==> config.mk <==
export PLATFORM = ihp-sg13g2
export DESIGN_NAME = ff_fifo
export DESIGN_NICKNAME = d
export VERILOG_FILES = /design/src/rtl/ff_fifo_pkg.sv /design/src/rtl/ff_fifo_entry.sv /design/src/rtl/ff_fifo.sv
export SDC_FILE = /design/constraint.sdc
export NUM_CORES = 1
export LEC_CHECK = 0
export BUFFER_PORTS_ARGS = -buffer_cell sg13g2_buf_1
export CAP_MARGIN = 20
export CORE_ASPECT_RATIO = 0.5
export CORE_MARGIN = 35
export CORE_UTILIZATION = 43
export CTS_BUF_LIST = sg13g2_buf_8
export DETAILED_ROUTE_END_ITERATION = 7
export GPL_ROUTABILITY_DRIVEN = 0
export PLACE_DENSITY_LB_ADDON = 0.3
export SYNTH_ARGS = -nofsm -noshare
export SYNTH_HDL_FRONTEND = slang
export SYNTH_SLANG_ARGS = --single-unit
==> constraint.sdc <==
create_clock -name clk -period 3.18 [get_ports clk]
set_input_delay 0.477 -clock clk [delete_from_list [all_inputs] [get_ports clk]]
set_output_delay 0.477 -clock clk [all_outputs]
set_load 0.02 [all_outputs]
==> src/rtl/ff_fifo_pkg.sv <==
// ff_fifo_pkg: shared defaults for the flip-flop FIFO.
//   FF_FIFO_WIDTH / FF_FIFO_DEPTH : default data width and entry count
//   count_width(depth)            : width of an occupancy counter covering 0..depth
package ff_fifo_pkg;

  localparam int FF_FIFO_WIDTH = 16;
  localparam int FF_FIFO_DEPTH = 8;

  function automatic int count_width(input int depth);
    return $clog2(depth) + 1;
  endfunction

endpackage

==> src/rtl/ff_fifo_entry.sv <==
// ff_fifo_entry: one storage word of the FIFO with a key comparator.
// Optional feature macro: FF_FIFO_SEARCH_EN (comparator present when defined,
// match tied low otherwise).
// Ports:
//   clk, reset : clock, asynchronous active-high reset (clears the word)
//   we, d      : write enable and write data
//   key        : search key
//   q          : stored word
//   match      : q equals key
module ff_fifo_entry
  import ff_fifo_pkg::*;
#(
  parameter int WIDTH = FF_FIFO_WIDTH
) (
  input  logic             clk,
  input  logic             reset,
  input  logic             we,
  input  logic [WIDTH-1:0] d,
  input  logic [WIDTH-1:0] key,
  output logic [WIDTH-1:0] q,
  output logic             match
);

  // NOTE: storage words are reset like any other state so a cleared FIFO
  // never exposes old data through the search comparators or read port.
  always_ff @(posedge clk or posedge reset) begin
    if (reset) begin
      q <= '0;
    end else if (we) begin
      q <= d;
    end
  end

`ifdef FF_FIFO_SEARCH_EN
  assign match = (q == key);
`else
  logic unused_key;
  assign unused_key = ^key;
  assign match      = 1'b0;
`endif

endmodule

==> src/rtl/ff_fifo.sv <==
// ff_fifo: flip-flop FIFO with valid/ready handshakes, first-word-fall-through
// read port, occupancy count and optional associative search.
// Optional feature macro: FF_FIFO_SEARCH_EN (search outputs driven when defined,
// tied to zero otherwise).
// Ports:
//   clk, reset                  : clock, asynchronous active-high reset
//   flush_i                     : synchronous clear of pointers and count
//   wr_valid_i/wr_data_i/wr_ready_o : write handshake
//   rd_valid_o/rd_data_o/rd_ready_i : read handshake, head entry combinational
//   count_o, full_o, empty_o    : occupancy status
//   search_key_i, search_hit_o, search_idx_o : oldest occupied entry matching key
module ff_fifo
  import ff_fifo_pkg::*;
#(
  parameter int WIDTH = FF_FIFO_WIDTH,
  parameter int DEPTH = FF_FIFO_DEPTH
) (
  input  logic                     clk,
  input  logic                     reset,
  input  logic                     flush_i,
  input  logic                     wr_valid_i,
  input  logic [WIDTH-1:0]         wr_data_i,
  output logic                     wr_ready_o,
  output logic                     rd_valid_o,
  output logic [WIDTH-1:0]         rd_data_o,
  input  logic                     rd_ready_i,
  output logic [$clog2(DEPTH):0]   count_o,
  output logic                     full_o,
  output logic                     empty_o,
  input  logic [WIDTH-1:0]         search_key_i,
  output logic                     search_hit_o,
  output logic [$clog2(DEPTH)-1:0] search_idx_o
);

  localparam int PTR_W = $clog2(DEPTH);
  localparam int CNT_W = count_width(DEPTH);

  typedef logic [PTR_W-1:0] ptr_t;
  typedef logic [CNT_W-1:0] cnt_t;

  ptr_t             wr_ptr, rd_ptr;
  cnt_t             count_q;
  logic             push, pop, wr_en;
  logic [WIDTH-1:0] mem [DEPTH];
  logic [DEPTH-1:0] match;

  // Status comes from the counter alone; pointers are equal both when empty and full.
  assign full_o     = (count_q == cnt_t'(DEPTH));
  assign empty_o    = (count_q == '0);
  assign count_o    = count_q;
  assign wr_ready_o = !full_o;
  assign rd_valid_o = !empty_o;
  assign rd_data_o  = empty_o ? '0 : mem[rd_ptr];

  // Push while full is refused even if a pop frees a slot this cycle.
  assign push  = wr_valid_i && !full_o;
  assign pop   = rd_ready_i && !empty_o;
  assign wr_en = push && !flush_i;

  // NOTE: sequential state uses non-blocking assignments so every register
  // samples the pre-edge values regardless of statement order.
  always_ff @(posedge clk or posedge reset) begin
    if (reset) begin
      wr_ptr  <= '0;
      rd_ptr  <= '0;
      count_q <= '0;
    end else if (flush_i) begin
      wr_ptr  <= '0;
      rd_ptr  <= '0;
      count_q <= '0;
    end else begin
      if (push) wr_ptr <= wr_ptr + ptr_t'(1);
      if (pop)  rd_ptr <= rd_ptr + ptr_t'(1);
      if (push && !pop)      count_q <= count_q + cnt_t'(1);
      else if (pop && !push) count_q <= count_q - cnt_t'(1);
    end
  end

  for (genvar i = 0; i < DEPTH; i++) begin : g_entry
    ff_fifo_entry #(.WIDTH(WIDTH)) u_entry (
      .clk   (clk),
      .reset (reset),
      .we    (wr_en && (wr_ptr == ptr_t'(i))),
      .d     (wr_data_i),
      .key   (search_key_i),
      .q     (mem[i]),
      .match (match[i])
    );
  end

`ifdef FF_FIFO_SEARCH_EN
  // Walk queue positions from the head so the oldest occupied match wins;
  // positions at or beyond count hold stale words and are skipped.
  // NOTE: every always_comb output gets a default first so no latch is inferred.
  always_comb begin
    logic found;
    found        = 1'b0;
    search_hit_o = 1'b0;
    search_idx_o = '0;
    for (int p = 0; p < DEPTH; p++) begin
      if (!found && (cnt_t'(p) < count_q) && match[rd_ptr + ptr_t'(p)]) begin
        found        = 1'b1;
        search_hit_o = 1'b1;
        search_idx_o = ptr_t'(p);
      end
    end
  end
`else
  logic unused_match;
  assign unused_match = |match;
  assign search_hit_o = 1'b0;
  assign search_idx_o = '0;
`endif

endmodule

==> results of run 1 <==
critical path, stage by stage, from the launching register on:
cell             delay [ns]
sg13g2_dfrbpq_1        0.36
sg13g2_buf_1           0.41
sg13g2_mux4_1          0.32
sg13g2_nand2b_1        0.05
sg13g2_a21oi_1         0.07
sg13g2_buf_1           0.14
final cells by class:
type	instances	area, µm²	area share, %
Clock inverter	10	54.43	0.4036
Tie cell	4	29.03	0.2153
Timing Repair Buffer	105	763.9	5.664
Clock buffer	49	1156	8.570
Inverter	9	48.99	0.3632
Sequential cell	138	6760	50.13
Multi-Input combinational cell	279	4674	34.66
layer usage:
layer | routed length (µm) | up-vias
Metal1 | - | 2064
Metal2 | 10920 | 1800
Metal3 | 9419 | 35
Metal4 | 256 | 0
Metal5 | 0 | -
final timing paths:
path	start	end	slack, ns	depth (start not counted)
worst max-delay path	rd_ptr[0]	rd_data_o[3]	1.07	5
worst max register to register	count_o[2]	g_entry[3].u_entry.q[12]	1.60	5
min in group asynchronous	reset	count_o[3]	0.47	2
max in group asynchronous	reset	g_entry[6].u_entry.q[12]	1.85	6
worst min-delay path	g_entry[5].u_entry.q[8]	g_entry[5].u_entry.q[8]	0.31	1
worst min register to register	g_entry[5].u_entry.q[8]	g_entry[5].u_entry.q[8]	0.31	1
metrics by stage:
| step | hold WS [ns] | power (µW) | util (%) |
|---|---|---|---|
| after floorplan | 0.2880 | 3530 | - |
| after global placement | 0.3083 | 3692 | 45.38 |
| after detailed placement | 0.3105 | 3700 | 45.38 |
| after CTS | 0.3171 | 5403 | 49.85 |
| after global routing | 0.3220 | 5562 | 49.85 |
| final | 0.3141 | 5373 | 49.85 |
power breakdown:
part           internal [µW]  total, µW  switching [µW]
clock network           1130       1700             567
logic                    477        836             359
registers               2730       2830             107
registers in the layout, indices dropped and copies added (netlist names):
name,flops
count_o,4
g_entry.u_entry.q,128
rd_ptr,3
wr_ptr,3
logic make-up after synthesis:
kind of cell	after synthesis	synth area share (%)
DFF	138	55.07
AOI/OAI and AO/OA	35	2.793
muxes	162	29.38
xor gates and xnor gates	4	0.4730
and+or+nand+nor	78	5.424
buffers and inverters	67	6.799
other	1	0.05912
cell usage in the layout (no fill, tap or decap), drive strengths merged:
cell type,instances
a21o,2
a21oi,23
a221oi,2
a22oi,1
and2,4
and3,1
buf,154
dfrbpq,138
inv,19
mux2,130
mux4,32
nand2,22
nand2b,21
nand3,8
nand3b,1
nand4,2
nor2,12
nor2b,2
nor3,3
nor4,1
o21ai,7
or2,1
tielo,4
xnor2,1
xor2,3
==> impl_table.tex, run 1 <==
\begin{tabular}{lr}
\hline
Metric & Value \\
\hline
\multicolumn{2}{l}{\textbf{Pwr}} \\
\quad Leakage power figure & 0.9458 µW \\
\quad Worst supply voltage drop on vdd & 3.002 mV \\
\quad PD cells & 398.4 mW/mm² \\
\multicolumn{2}{l}{\textbf{Logic synthesis}} \\
\quad Most common cell in the netlist & sg13g2\_dfrbpq\_1 \\
\quad Distinct cell type count after synthesis & 32 \\
\quad Top cell type's share of synthesized area & 55.07\% \\
\quad Number of flip-flops and latches in the synthesized netlist & 138 \\
\quad Area contributors post-synth & sg13g2\_dfrbpq\_1 (55\%), sg13g2\_mux2\_1 (17\%), sg13g2\_mux4\_1 (9.9\%) \\
\quad Commonest register cell after synthesis & sg13g2\_dfrbpq\_1 \\
\quad Per-instance average area after synthesis & 25.31 µm² \\
\quad Leading cell types by count after synthesis & sg13g2\_dfrbpq\_1 (138), sg13g2\_mux2\_1 (114), sg13g2\_buf\_1 (32), sg13g2\_mux4\_1 (32) \\
\quad Cell type with the largest total area after synthesis & sg13g2\_dfrbpq\_1 \\
\quad Yosys synthesis warning count & 1 \\
\quad Cells after Synth & 485 \\
\quad Register area share after synthesis & 55.07\% \\
\quad Post-synth design cell area & 0.01228 mm² \\
\multicolumn{2}{l}{\textbf{Clocking}} \\
\quad Clock Sinks & 138 \\
\quad Insertion delay to the later sink of the worst-skew pair & 0.30 ns \\
\quad Post-CTS Hold Buffers & 0 \\
\quad CTS tree & built \\
\quad Gates resized, CTS repair & 0 \\
\quad Buffer count from post-CTS setup fixing & 0 \\
\quad Clock Pin Slew Worst Setup and Hold Paths & 0.02 ns \\
\quad Total number of H-tree levels & 5 \\
\quad Cell chosen for the clock root & sg13g2\_buf\_8 \\
\quad CTS Buffer Depth & 3 \\
\quad Number of CTS-inserted buffers & 49 \\
\multicolumn{2}{l}{\textbf{Global route}} \\
\quad GR Util Metal3 & 8.020\% \\
\quad Metal4 demand-to-capacity share in global routing & 0\% \\
\quad GR Util All Layers & 4.716\% \\
\quad Number of global-route vias before repair & 4,374 \\
\quad Maximum number of pins on one net before global-route repair & 17 \\
\quad Antenna violations before repair & 0 \\
\quad Global route overflow & 0 \\
\quad GR Util Metal2 & 11.12\% \\
\quad First-pass GRT wire length & 31,820 µm \\
\quad Global-route layer with the greatest usage & Metal2 \\
\multicolumn{2}{l}{\textbf{Timing}} \\
\quad Final worst path period share & 66.45\% \\
\quad Max-slew violations & 0 \\
\quad Max-Slew Margin vs Limit & 81.83\% \\
\quad Clock skew after layout & 0.007118 ns \\
\quad Worst slew pin tran & 0.4556 ns \\
\quad Maximum clock frequency & 0.4732 GHz \\
\quad Fin worst setup slack & 1.067 ns \\
\quad Crit path time final & 2.113 ns \\
\quad Unrepaired setup endpoints after global routing & false \\
\quad Hold Fails Final Rpt & 0 \\
\quad Aggregate negative setup slack & 0 ns \\
\quad Number of max-fanout violations in the final report & 1 \\
\quad Setup violators final & 0 \\
\multicolumn{2}{l}{\textbf{Finish}} \\
\quad Net count of the finished layout & 623 \\
\quad Final instance area & 0.01349 mm² \\
\quad Layout Cells excl Fill & 594 \\
\quad Synth-to-Final Area Change & 9.858\% \\
\quad Fill cell instance count of the final layout & 1,432 \\
\quad Share of post-route cells with drive strength above 1 & 11.45\% \\
\quad Diodes inserted & 0 \\
\multicolumn{2}{l}{\textbf{Setup path}} \\
\quad Critical-path maximum fanout & 8 \\
\quad CP required & 2.70 ns \\
\quad Endpoint type of the worst setup path & output port \\
\quad Worst endpoint data arrival time & 1.64 ns \\
\quad Nature of the critical path startpoint & flop \\
\quad Crit path kind & reg2out \\
\multicolumn{2}{l}{\textbf{Outcome}} \\
\quad Violated checks & fanout limit \\
\quad Run status & complete, but fails checks \\
\multicolumn{2}{l}{\textbf{Die}} \\
\quad Number of well-tap cells placed & 0 \\
\quad Die Area & 0.05854 mm² \\
\quad Core box area & 0.02705 mm² \\
\quad Top-level I/O count & 65 \\
\quad Horiz. Die Dim & 309.0 µm \\
\quad Die boundary height & 189.5 µm \\
\quad Row count & 30 \\
\quad Initial Utilization & 45.38\% \\
\multicolumn{2}{l}{\textbf{Place}} \\
\quad Number of placed cells counting well taps & 535 \\
\quad Number of input and output port buffers inserted & 44 \\
\quad Detailed-placement wirelength estimate & 14,640 µm \\
\quad Placed standard-cell area & 0.01228 mm² \\
\quad Placement-stage worst setup slack & 1.174 ns \\
\multicolumn{2}{l}{\textbf{Routing}} \\
\quad Via count & 3,899 \\
\quad Drt wl/cell & 34.68 µm \\
\quad Avg Vias per Cell & 6.564 \\
\quad Drc violations & 0 \\
\quad First-pass iteration count of the detailed router & 4 \\
\quad DRT antenna net count & 0 \\
\quad Post-Route WL & 20,600 µm \\
\quad Initial DRC count & 141 \\
\multicolumn{2}{l}{\textbf{Job}} \\
\quad Count of maximum capacitance violations & 0 \\
\multicolumn{2}{l}{\textbf{Min path}} \\
\quad Min-delay worst type & reg2reg \\
\hline
\end{tabular}
(Power assumes the default switching activity.)
==> inputs of run 2 (changes only) <==
- clock period: 3.18 -> 1.9 ns (I/O delays scaled with it)
==> impl_table.tex, run 2 (synthesis results as in run 1) <==
\begin{tabular}{lr}
\hline
Metric & Value \\
\hline
\multicolumn{2}{l}{\textbf{Place}} \\
\quad Placed standard-cell area & 0.01237 mm² (was 0.01228 mm²) \\
\quad Number of input and output port buffers inserted & 44 (unchanged) \\
\quad Detailed-placement wirelength estimate & 15,210 µm (was 14,640 µm) \\
\multicolumn{2}{l}{\textbf{Pwr}} \\
\quad Leakage power figure & 0.9393 µW (was 0.9458 µW) \\
\quad Worst supply voltage drop on vdd & 8.081 mV (was 3.002 mV) \\
\quad PD cells & 662.2 mW/mm² (was 398.4 mW/mm²) \\
\quad Total power of the final layout & 8994 µW (was 5373 µW) \\
\multicolumn{2}{l}{\textbf{Setup path}} \\
\quad Worst endpoint data arrival time & 1.42 ns (was 1.64 ns) \\
\quad Cell type with the highest occurrence count on the critical path & sg13g2\_buf\_1 (unchanged) \\
\quad Delay of the slowest cell on the worst path & 0.28 ns (was 0.41 ns) \\
\quad Critical path cell sequence & buf\_1, mux4\_1, nand2b\_1, a21oi\_1, buf\_1 (unchanged) \\
\quad Family with the most delay on the worst path & buffers and inverters (unchanged) \\
\quad Library cell contributing the largest single delay on the critical path & sg13g2\_dfrbpq\_1 (was sg13g2\_buf\_1) \\
\quad Critical-path maximum fanout & 8 (unchanged) \\
\quad Crit path kind & reg2out (unchanged) \\
\quad CP required & 1.62 ns (was 2.70 ns) \\
\quad Nature of the critical path startpoint & flop (unchanged) \\
\quad Count of buffer and inverter cells on the critical path & 2 (unchanged) \\
\quad Endpoint type of the worst setup path & output port (unchanged) \\
\multicolumn{2}{l}{\textbf{Die}} \\
\quad Top-level I/O count & 65 (unchanged) \\
\quad Horiz. Die Dim & 309.0 µm (unchanged) \\
\quad Die Area & 0.05854 mm² (unchanged) \\
\quad Initial Utilization & 45.38\% (unchanged) \\
\quad Core box area & 0.02705 mm² (unchanged) \\
\quad Number of well-tap cells placed & 0 (unchanged) \\
\quad Die boundary height & 189.5 µm (unchanged) \\
\quad Row count & 30 (unchanged) \\
\multicolumn{2}{l}{\textbf{Finish}} \\
\quad Top reg by flops & g\_entry.u\_entry.q (unchanged) \\
\quad Diodes inserted & 0 (unchanged) \\
\quad Commonest cells after routing, fill and taps aside & sg13g2\_dfrbpq\_1 (138), sg13g2\_mux2\_1 (114), sg13g2\_buf\_1 (100) (was sg13g2\_dfrbpq\_1 (138), sg13g2\_mux2\_1 (114), sg13g2\_buf\_1 (104)) \\
\quad Synth-to-Final Area Change & 10.64\% (was 9.858\%) \\
\quad Core occupancy in the finished layout & 50.21\% (was 49.85\%) \\
\quad Flip-flop count of the largest register, all copies and words added & 128 (unchanged) \\
\quad Share of post-route cells with drive strength above 1 & 13.60\% (was 11.45\%) \\
\quad Most common cell after layout, fill and taps aside & sg13g2\_dfrbpq\_1 (unchanged) \\
\quad Sequential cell area in the final layout & 0.006760 mm² (unchanged) \\
\quad Final instance area & 0.01358 mm² (was 0.01349 mm²) \\
\quad Fill cell instance count of the final layout & 1,430 (was 1,432) \\
\quad Multi-input logic area & 0.004674 mm² (unchanged) \\
\quad Net count of the finished layout & 632 (was 623) \\
\multicolumn{2}{l}{\textbf{Clocking}} \\
\quad Post-CTS Hold Buffers & 0 (unchanged) \\
\quad Number of CTS-inserted buffers & 49 (unchanged) \\
\quad CTS Buffer Depth & 3 (unchanged) \\
\quad Insertion delay to the later sink of the worst-skew pair & 0.30 ns (about the same) \\
\quad Total number of H-tree levels & 5 (unchanged) \\
\quad Buffer count from post-CTS setup fixing & 0 (unchanged) \\
\quad Clock Pin Slew Worst Setup and Hold Paths & 0.03 ns (was 0.02 ns) \\
\quad CTS tree & built (unchanged) \\
\quad Gates resized, CTS repair & 0 (unchanged) \\
\quad Cell chosen for the clock root & sg13g2\_buf\_8 (unchanged) \\
\quad Clock Sinks & 138 (unchanged) \\
\multicolumn{2}{l}{\textbf{Global route}} \\
\quad GR Util All Layers & 4.761\% (was 4.716\%) \\
\quad First-pass GRT wire length & 32,400 µm (was 31,820 µm) \\
\quad Antenna violations before repair & 0 (unchanged) \\
\quad Maximum number of pins on one net before global-route repair & 17 (unchanged) \\
\quad Number of global-route vias before repair & 4,511 (was 4,374) \\
\quad Global route overflow & 0 (unchanged) \\
\multicolumn{2}{l}{\textbf{Timing}} \\
\quad Max-Slew Margin vs Limit & 83.36\% (was 81.83\%) \\
\quad Hold Fails Final Rpt & 0 (unchanged) \\
\quad Worst slew pin tran & 0.4174 ns (was 0.4556 ns) \\
\quad Crit path time final & 1.706 ns \\
\quad Number of max-fanout violations in the final report & 1 (unchanged) \\
\quad Setup violators final & 0 (unchanged) \\
\quad Maximum clock frequency & 0.5861 GHz \\
\quad Max-slew violations & 0 (unchanged) \\
\quad Aggregate negative setup slack & 0 ns (unchanged) \\
\quad Clock skew after layout & 0.005454 ns (was 0.007118 ns) \\
\quad Unrepaired setup endpoints after global routing & false (unchanged) \\
\quad Final worst path period share & 89.80\% \\
\multicolumn{2}{l}{\textbf{Routing}} \\
\quad Via count & 3,989 (was 3,899) \\
\quad Drc violations & 0 (unchanged) \\
\quad Post-Route WL & 21,180 µm (was 20,600 µm) \\
\quad DRT antenna net count & 0 (unchanged) \\
\quad Metal4 WL & 171 µm (was 256 µm) \\
\quad Avg Vias per Cell & 6.615 (was 6.564) \\
\quad Routed length on Metal3 & 9658 µm (was 9419 µm) \\
\quad Length of routed wiring on Metal2 & 11,350 µm (was 10,920 µm) \\
\quad Drt wl/cell & 35.13 µm (was 34.68 µm) \\
\quad First-pass iteration count of the detailed router & 4 (unchanged) \\
\quad Initial DRC count & 131 (was 141) \\
\multicolumn{2}{l}{\textbf{Outcome}} \\
\quad Violated checks & fanout limit (unchanged) \\
\quad Run status & complete, but fails checks (unchanged) \\
\multicolumn{2}{l}{\textbf{Job}} \\
\quad Count of maximum capacitance violations & 0 (unchanged) \\
\multicolumn{2}{l}{\textbf{Min path}} \\
\quad Min-delay worst type & in2reg (was reg2reg) \\
\hline
\end{tabular}
==> run 2: cell types whose count changed in the layout (fill, tap and decap cells not counted), sizes merged <==
cell | previous run | this run
buf | 154 | 163
==> run 2: path summary, 6_finish.rpt <==
path | end | slack (ns) | startpoint | depth (start not counted)
max in group asynchronous | g_entry[3].u_entry.q[12] | 1.03 | reset | 5
worst min register to register | g_entry[6].u_entry.q[0] | 0.31 | g_entry[6].u_entry.q[0] | 1
worst max-delay path | rd_data_o[14] | 0.19 | rd_ptr[1] | 5
worst max register to register | g_entry[6].u_entry.q[8] | 0.43 | count_o[2] | 5
worst min-delay path | wr_ptr[1] | 0.21 | flush_i | 2
min in group asynchronous | count_o[1] | 0.39 | reset | 3
==> run 2: layer usage <==
metal   part of all wire, %  global-route usage [%]
Metal4                 0.81                       0
Metal5                    0                       0
Metal3                   46                   8.084
Metal2                   54                   11.24
==> run 2: report_power, final <==
group | internal, µW | switching (µW) | total, µW
Clock | 1900 | 945 | 2840
Sequential | 4560 | 173 | 4740
Combinational | 806 | 609 | 1410
==> run 2: through the flow <==
stage | hold WS, ns | setup WS (ns) | cells
floorplan | 0.2880 | 0.2030 | 488
global placement | 0.3058 | 0.2491 | 544
detailed placement | 0.3094 | 0.2231 | 544
CTS | 0.1964 | 0.05681 | 603
global route | 0.2084 | 0.06096 | 603
finish | 0.2093 | 0.1939 | 603
==> run 2: area by class of cell <==
| cell class | instances | share of cell area [%] |
|---|---|---|
| Clock buffer | 49 | 8.509 |
| Tie cell | 4 | 0.2137 |
| Inverter | 9 | 0.3740 |
| Timing Repair Buffer | 114 | 6.318 |
| Clock inverter | 10 | 0.4007 |
| Multi-Input combinational cell | 279 | 34.41 |
| Sequential cell | 138 | 49.77 |
==> inputs of run 3 (changes only) <==
- ABC_AREA: unset -> 1
==> impl_table.tex, run 3 <==
\begin{tabular}{lr}
\hline
Metric & Value \\
\hline
\multicolumn{2}{l}{\textbf{Setup path}} \\
\quad Worst endpoint data arrival time & 1.49 ns (was 1.42 ns) \\
\quad Delay of the slowest cell on the worst path & 0.23 ns (was 0.28 ns) \\
\quad Critical-path maximum fanout & 8 (unchanged) \\
\quad Crit path kind & reg2out (unchanged) \\
\quad Worst reg2reg path endpoint & g\_entry[7].u\_entry.q[9] (was g\_entry[6].u\_entry.q[8]) \\
\quad Worst R2R Setup Slack & 0.44 ns (was 0.43 ns) \\
\quad CP required & 1.62 ns (about the same) \\
\quad Endpoint type of the worst setup path & output port (unchanged) \\
\quad Critical path cell sequence & inv\_1, nor2\_1, buf\_4, buf\_2, a22oi\_1, nand3\_1, and3\_1, buf\_1 (was buf\_1, mux4\_1, nand2b\_1, a21oi\_1, buf\_1) \\
\quad Count of cells along the worst register-to-register path & 8 (was 5) \\
\quad Nature of the critical path startpoint & flop (unchanged) \\
\quad Worst flop-to-flop path startpoint & count\_o[0] (was count\_o[2]) \\
\quad Library cell contributing the largest single delay on the critical path & sg13g2\_dfrbpq\_1 (unchanged) \\
\multicolumn{2}{l}{\textbf{Min path}} \\
\quad Worst hold stages & 2 (unchanged) \\
\quad Worst Hold Launch & flush\_i (unchanged) \\
\quad Min-delay worst type & in2reg (unchanged) \\
\quad Sink of the worst hold path & rd\_ptr[0] (was wr\_ptr[1]) \\
\multicolumn{2}{l}{\textbf{Die}} \\
\quad Number of well-tap cells placed & 0 (unchanged) \\
\quad Initial Utilization & 44.78\% (was 45.38\%) \\
\quad Core box area & 0.02673 mm² (was 0.02705 mm²) \\
\quad Die Area & 0.05750 mm² (was 0.05854 mm²) \\
\quad Top-level I/O count & 65 (unchanged) \\
\quad Horiz. Die Dim & 305.9 µm (was 309.0 µm) \\
\quad Die boundary height & 188.0 µm (was 189.5 µm) \\
\quad Row count & 30 (unchanged) \\
\multicolumn{2}{l}{\textbf{Clocking}} \\
\quad CTS Buffer Depth & 3 (unchanged) \\
\quad Cell chosen for the clock root & sg13g2\_buf\_8 (unchanged) \\
\quad Clock Sinks & 138 (unchanged) \\
\quad Number of CTS-inserted buffers & 49 (unchanged) \\
\quad Gates resized, CTS repair & 2 (was 0) \\
\quad Clock Pin Slew Worst Setup and Hold Paths & 0.03 ns (about the same) \\
\quad CTS tree & built (unchanged) \\
\quad Total number of H-tree levels & 5 (unchanged) \\
\quad Buffer count from post-CTS setup fixing & 0 (unchanged) \\
\quad Insertion delay to the later sink of the worst-skew pair & 0.31 ns (was 0.30 ns) \\
\quad Post-CTS Hold Buffers & 0 (unchanged) \\
\multicolumn{2}{l}{\textbf{Finish}} \\
\quad Final instance area & 0.01376 mm² (was 0.01358 mm²) \\
\quad Commonest cells after routing, fill and taps aside & sg13g2\_nand2\_1 (152), sg13g2\_dfrbpq\_1 (137), sg13g2\_o21ai\_1 (136) (was sg13g2\_dfrbpq\_1 (138), sg13g2\_mux2\_1 (114), sg13g2\_buf\_1 (100)) \\
\quad Flip-flop count of the largest register, all copies and words added & 128 (unchanged) \\
\quad Top reg by flops & g\_entry.u\_entry.q (unchanged) \\
\quad Core occupancy in the finished layout & 51.47\% (was 50.21\%) \\
\quad Fill cell instance count of the final layout & 1,541 (was 1,430) \\
\quad Multi-input logic area & 0.004467 mm² (was 0.004674 mm²) \\
\quad Synth-to-Final Area Change & 14.93\% (was 10.64\%) \\
\quad Diodes inserted & 0 (unchanged) \\
\quad Sequential cell area in the final layout & 0.006762 mm² (was 0.006760 mm²) \\
\quad Net count of the finished layout & 917 (was 632) \\
\quad Most common cell after layout, fill and taps aside & sg13g2\_nand2\_1 (was sg13g2\_dfrbpq\_1) \\
\quad Share of post-route cells with drive strength above 1 & 9.910\% (was 13.60\%) \\
\multicolumn{2}{l}{\textbf{Routing}} \\
\quad DRT antenna net count & 0 (unchanged) \\
\quad Length of routed wiring on Metal2 & 12,560 µm (was 11,350 µm) \\
\quad Metal4 WL & 370 µm (was 171 µm) \\
\quad Drc violations & 0 (unchanged) \\
\quad Avg Vias per Cell & 6.278 (was 6.615) \\
\quad Drt wl/cell & 27.96 µm (was 35.13 µm) \\
\quad Via count & 5,575 (was 3,989) \\
\quad Post-Route WL & 24,830 µm (was 21,180 µm) \\
\quad Initial DRC count & 243 (was 131) \\
\quad First-pass iteration count of the detailed router & 4 (unchanged) \\
\quad Routed length on Metal3 & 11,900 µm (was 9658 µm) \\
\multicolumn{2}{l}{\textbf{Logic synthesis}} \\
\quad Number of flip-flops and latches in the synthesized netlist & 138 (unchanged) \\
\quad Mux contribution to synthesized area & 0\% (was 29.38\%) \\
\quad Simple logic cell fraction of the synthesized area & 23.47\% (was 5.424\%) \\
\quad Cell type with the largest total area after synthesis & sg13g2\_dfrbpq\_1 (unchanged) \\
\quad Fraction of the mapped netlist area in compound gates & 13.73\% (was 2.793\%) \\
\quad Top cell type's share of synthesized area & 56.49\% (was 55.07\%) \\
\quad Leading cell types by count after synthesis & sg13g2\_nand2\_1 (152), sg13g2\_dfrbpq\_1 (138), sg13g2\_o21ai\_1 (136) (was sg13g2\_dfrbpq\_1 (138), sg13g2\_mux2\_1 (114), sg13g2\_buf\_1 (32), sg13g2\_mux4\_1 (32)) \\
\quad Area contributors post-synth & sg13g2\_dfrbpq\_1 (56\%), sg13g2\_o21ai\_1 (10\%), sg13g2\_nand2\_1 (9.2\%) (was sg13g2\_dfrbpq\_1 (55\%), sg13g2\_mux2\_1 (17\%), sg13g2\_mux4\_1 (9.9\%)) \\
\quad Post-synth design cell area & 0.01197 mm² (was 0.01228 mm²) \\
\quad Register area share after synthesis & 56.49\% (was 55.07\%) \\
\quad Commonest register cell after synthesis & sg13g2\_dfrbpq\_1 (unchanged) \\
\quad Synthesized-area fraction occupied by xor and xnor cells & 0.1213\% (was 0.4730\%) \\
\quad Most common cell in the netlist & sg13g2\_nand2\_1 (was sg13g2\_dfrbpq\_1) \\
\quad Yosys synthesis warning count & 1 (unchanged) \\
\quad Cells after Synth & 731 (was 485) \\
\quad Main combinational cell family by area after synthesis & simple AND/OR/NAND/NOR gates (was multiplexers) \\
\quad Distinct cell type count after synthesis & 23 (was 32) \\
\quad Per-instance average area after synthesis & 16.37 µm² (was 25.31 µm²) \\
\multicolumn{2}{l}{\textbf{Global route}} \\
\quad Maximum number of pins on one net before global-route repair & 17 (unchanged) \\
\quad Global route overflow & 0 (unchanged) \\
\quad Antenna violations before repair & 0 (unchanged) \\
\quad Number of global-route vias before repair & 5,730 (was 4,511) \\
\quad GR Util All Layers & 5.685\% (was 4.761\%) \\
\quad First-pass GRT wire length & 39,110 µm (was 32,400 µm) \\
\multicolumn{2}{l}{\textbf{Pwr}} \\
\quad Sequential power share & 51.7\% (was 52.7\%) \\
\quad Switching power total & 2368 µW (was 1726 µW) \\
\quad Worst supply voltage drop on vdd & 5.915 mV (was 8.081 mV) \\
\quad PD cells & 722.2 mW/mm² (was 662.2 mW/mm²) \\
\quad Leakage power figure & 0.8814 µW (was 0.9393 µW) \\
\quad Part of the total power dissipated in combinational logic & 19.4\% (was 15.7\%) \\
\quad Cell internal pwr & 7565 µW (was 7267 µW) \\
\quad Clk network pwr share & 28.9\% (was 31.6\%) \\
\quad Switching part of the total power & 23.84\% (was 19.19\%) \\
\multicolumn{2}{l}{\textbf{Timing}} \\
\quad Hold Fails Final Rpt & 0 (unchanged) \\
\quad Worst hold slack across all endpoints & 0.1806 ns (was 0.2093 ns) \\
\quad Final worst path period share & 93.58\% (was 89.80\%) \\
\quad Number of max-fanout violations in the final report & 1 (unchanged) \\
\quad Aggregate negative setup slack & 0 ns (unchanged) \\
\quad Setup violators final & 0 (unchanged) \\
\quad Fin worst setup slack & 0.1221 ns (was 0.1939 ns) \\
\quad Crit path time final & 1.778 ns (was 1.706 ns) \\
\quad Max-Slew Margin vs Limit & 90.26\% (was 83.36\%) \\
\quad Maximum clock frequency & 0.5625 GHz (was 0.5861 GHz) \\
\quad Unrepaired setup endpoints after global routing & false (unchanged) \\
\quad Clock skew after layout & 0.01229 ns (was 0.005454 ns) \\
\quad Max-slew violations & 0 (unchanged) \\
\quad Worst slew pin tran & 0.2443 ns (was 0.4174 ns) \\
\multicolumn{2}{l}{\textbf{Outcome}} \\
\quad Run status & complete, but fails checks (unchanged) \\
\quad Violated checks & fanout limit (unchanged) \\
\multicolumn{2}{l}{\textbf{Place}} \\
\quad Number of input and output port buffers inserted & 44 (unchanged) \\
\quad Placement-stage worst setup slack & 0.3162 ns (was 0.2231 ns) \\
\quad Placed standard-cell area & 0.01252 mm² (was 0.01237 mm²) \\
\quad Detailed-placement wirelength estimate & 18,560 µm (was 15,210 µm) \\
\multicolumn{2}{l}{\textbf{Job}} \\
\quad Count of maximum capacitance violations & 0 (unchanged) \\
\hline
\end{tabular}
[run 3: cell types whose count changed after synthesis, sizes merged, moves of 11 or more]
cell	previous run	this run
nand3	8	69
o21ai	7	136
nand2b	21	65
inv	9	34
a22oi	1	26
a21oi	23	12
nand2	22	163
mux2	130	0
mux4	32	0
and3	1	16
[run 3: cells by family (layout without fill, tap and decap cells)]
group           count (synthesis)  count (layout)
compound gates                175             175
xor+xnor                        1               1
buf+inv                        84             238
flops                         138             138
simple gates                  332             332
other cells                     1               4
[run 3: power groups by stage]
stage	Combinational [µW]	Clock (µW)	Sequential [µW]
6_report	1930	2870	5130
5_1_grt	2190	3020	5190
4_1_cts	1950	2890	5140
3_5_place_dp	1940	0	5170
3_3_place_gp	1900	0	5150
2_1_floorplan	1360	0	5110
[run 3: metrics by stage]
step	std cells	total power, µW
CTS	888	9981
global route	888	10400
floorplan	734	6468
detailed placement	829	7108
finish	888	9934
global placement	829	7057
[run 3: final cells by class]
| type | count | area share [%] |
|---|---|---|
| sequential | 138 | 49.16 |
| multi-input combinational | 508 | 32.48 |
| clock buffer | 49 | 8.403 |
| timing repair buffer | 145 | 7.980 |
| inverter | 34 | 1.372 |
| clock inverter | 10 | 0.3957 |
| tie | 4 | 0.2111 |
[run 3: worst max-delay path: cells and delay by family (launching register included)]
| kind | cells | cell delay [ns] |
|---|---|---|
| and+or+nand+nor | 3 | 0.35 |
| DFF | 1 | 0.23 |
| AOI/OAI and AO/OA | 1 | 0.09 |
| buffers and inverters | 4 | 0.53 |
[run 3: worst max-delay path by stage]
stage / from / endpoint / slack [ns] / cells past startpoint
after floorplan: reset / count_o[0] / 0.20 / 1
after global placement: rd_ptr[1] / rd_data_o[1] / 0.30 / 8
after detailed placement: rd_ptr[1] / rd_data_o[1] / 0.32 / 8
after CTS: rd_ptr[0] / rd_data_o[3] / 0.03 / 8
after global routing: rd_ptr[1] / rd_data_o[1] / 0.01 / 8
final: rd_ptr[1] / rd_data_o[1] / 0.12 / 8
[run 3: layer usage]
layer   vias to the layer above  global-route usage, %  share of wire (%)
Metal5                        -                      0                  0
Metal4                        0                      0                1.5
Metal3                       72                  9.982                 48
Metal2                     2643                  13.03                 51
Metal1                     2860                      -                  -
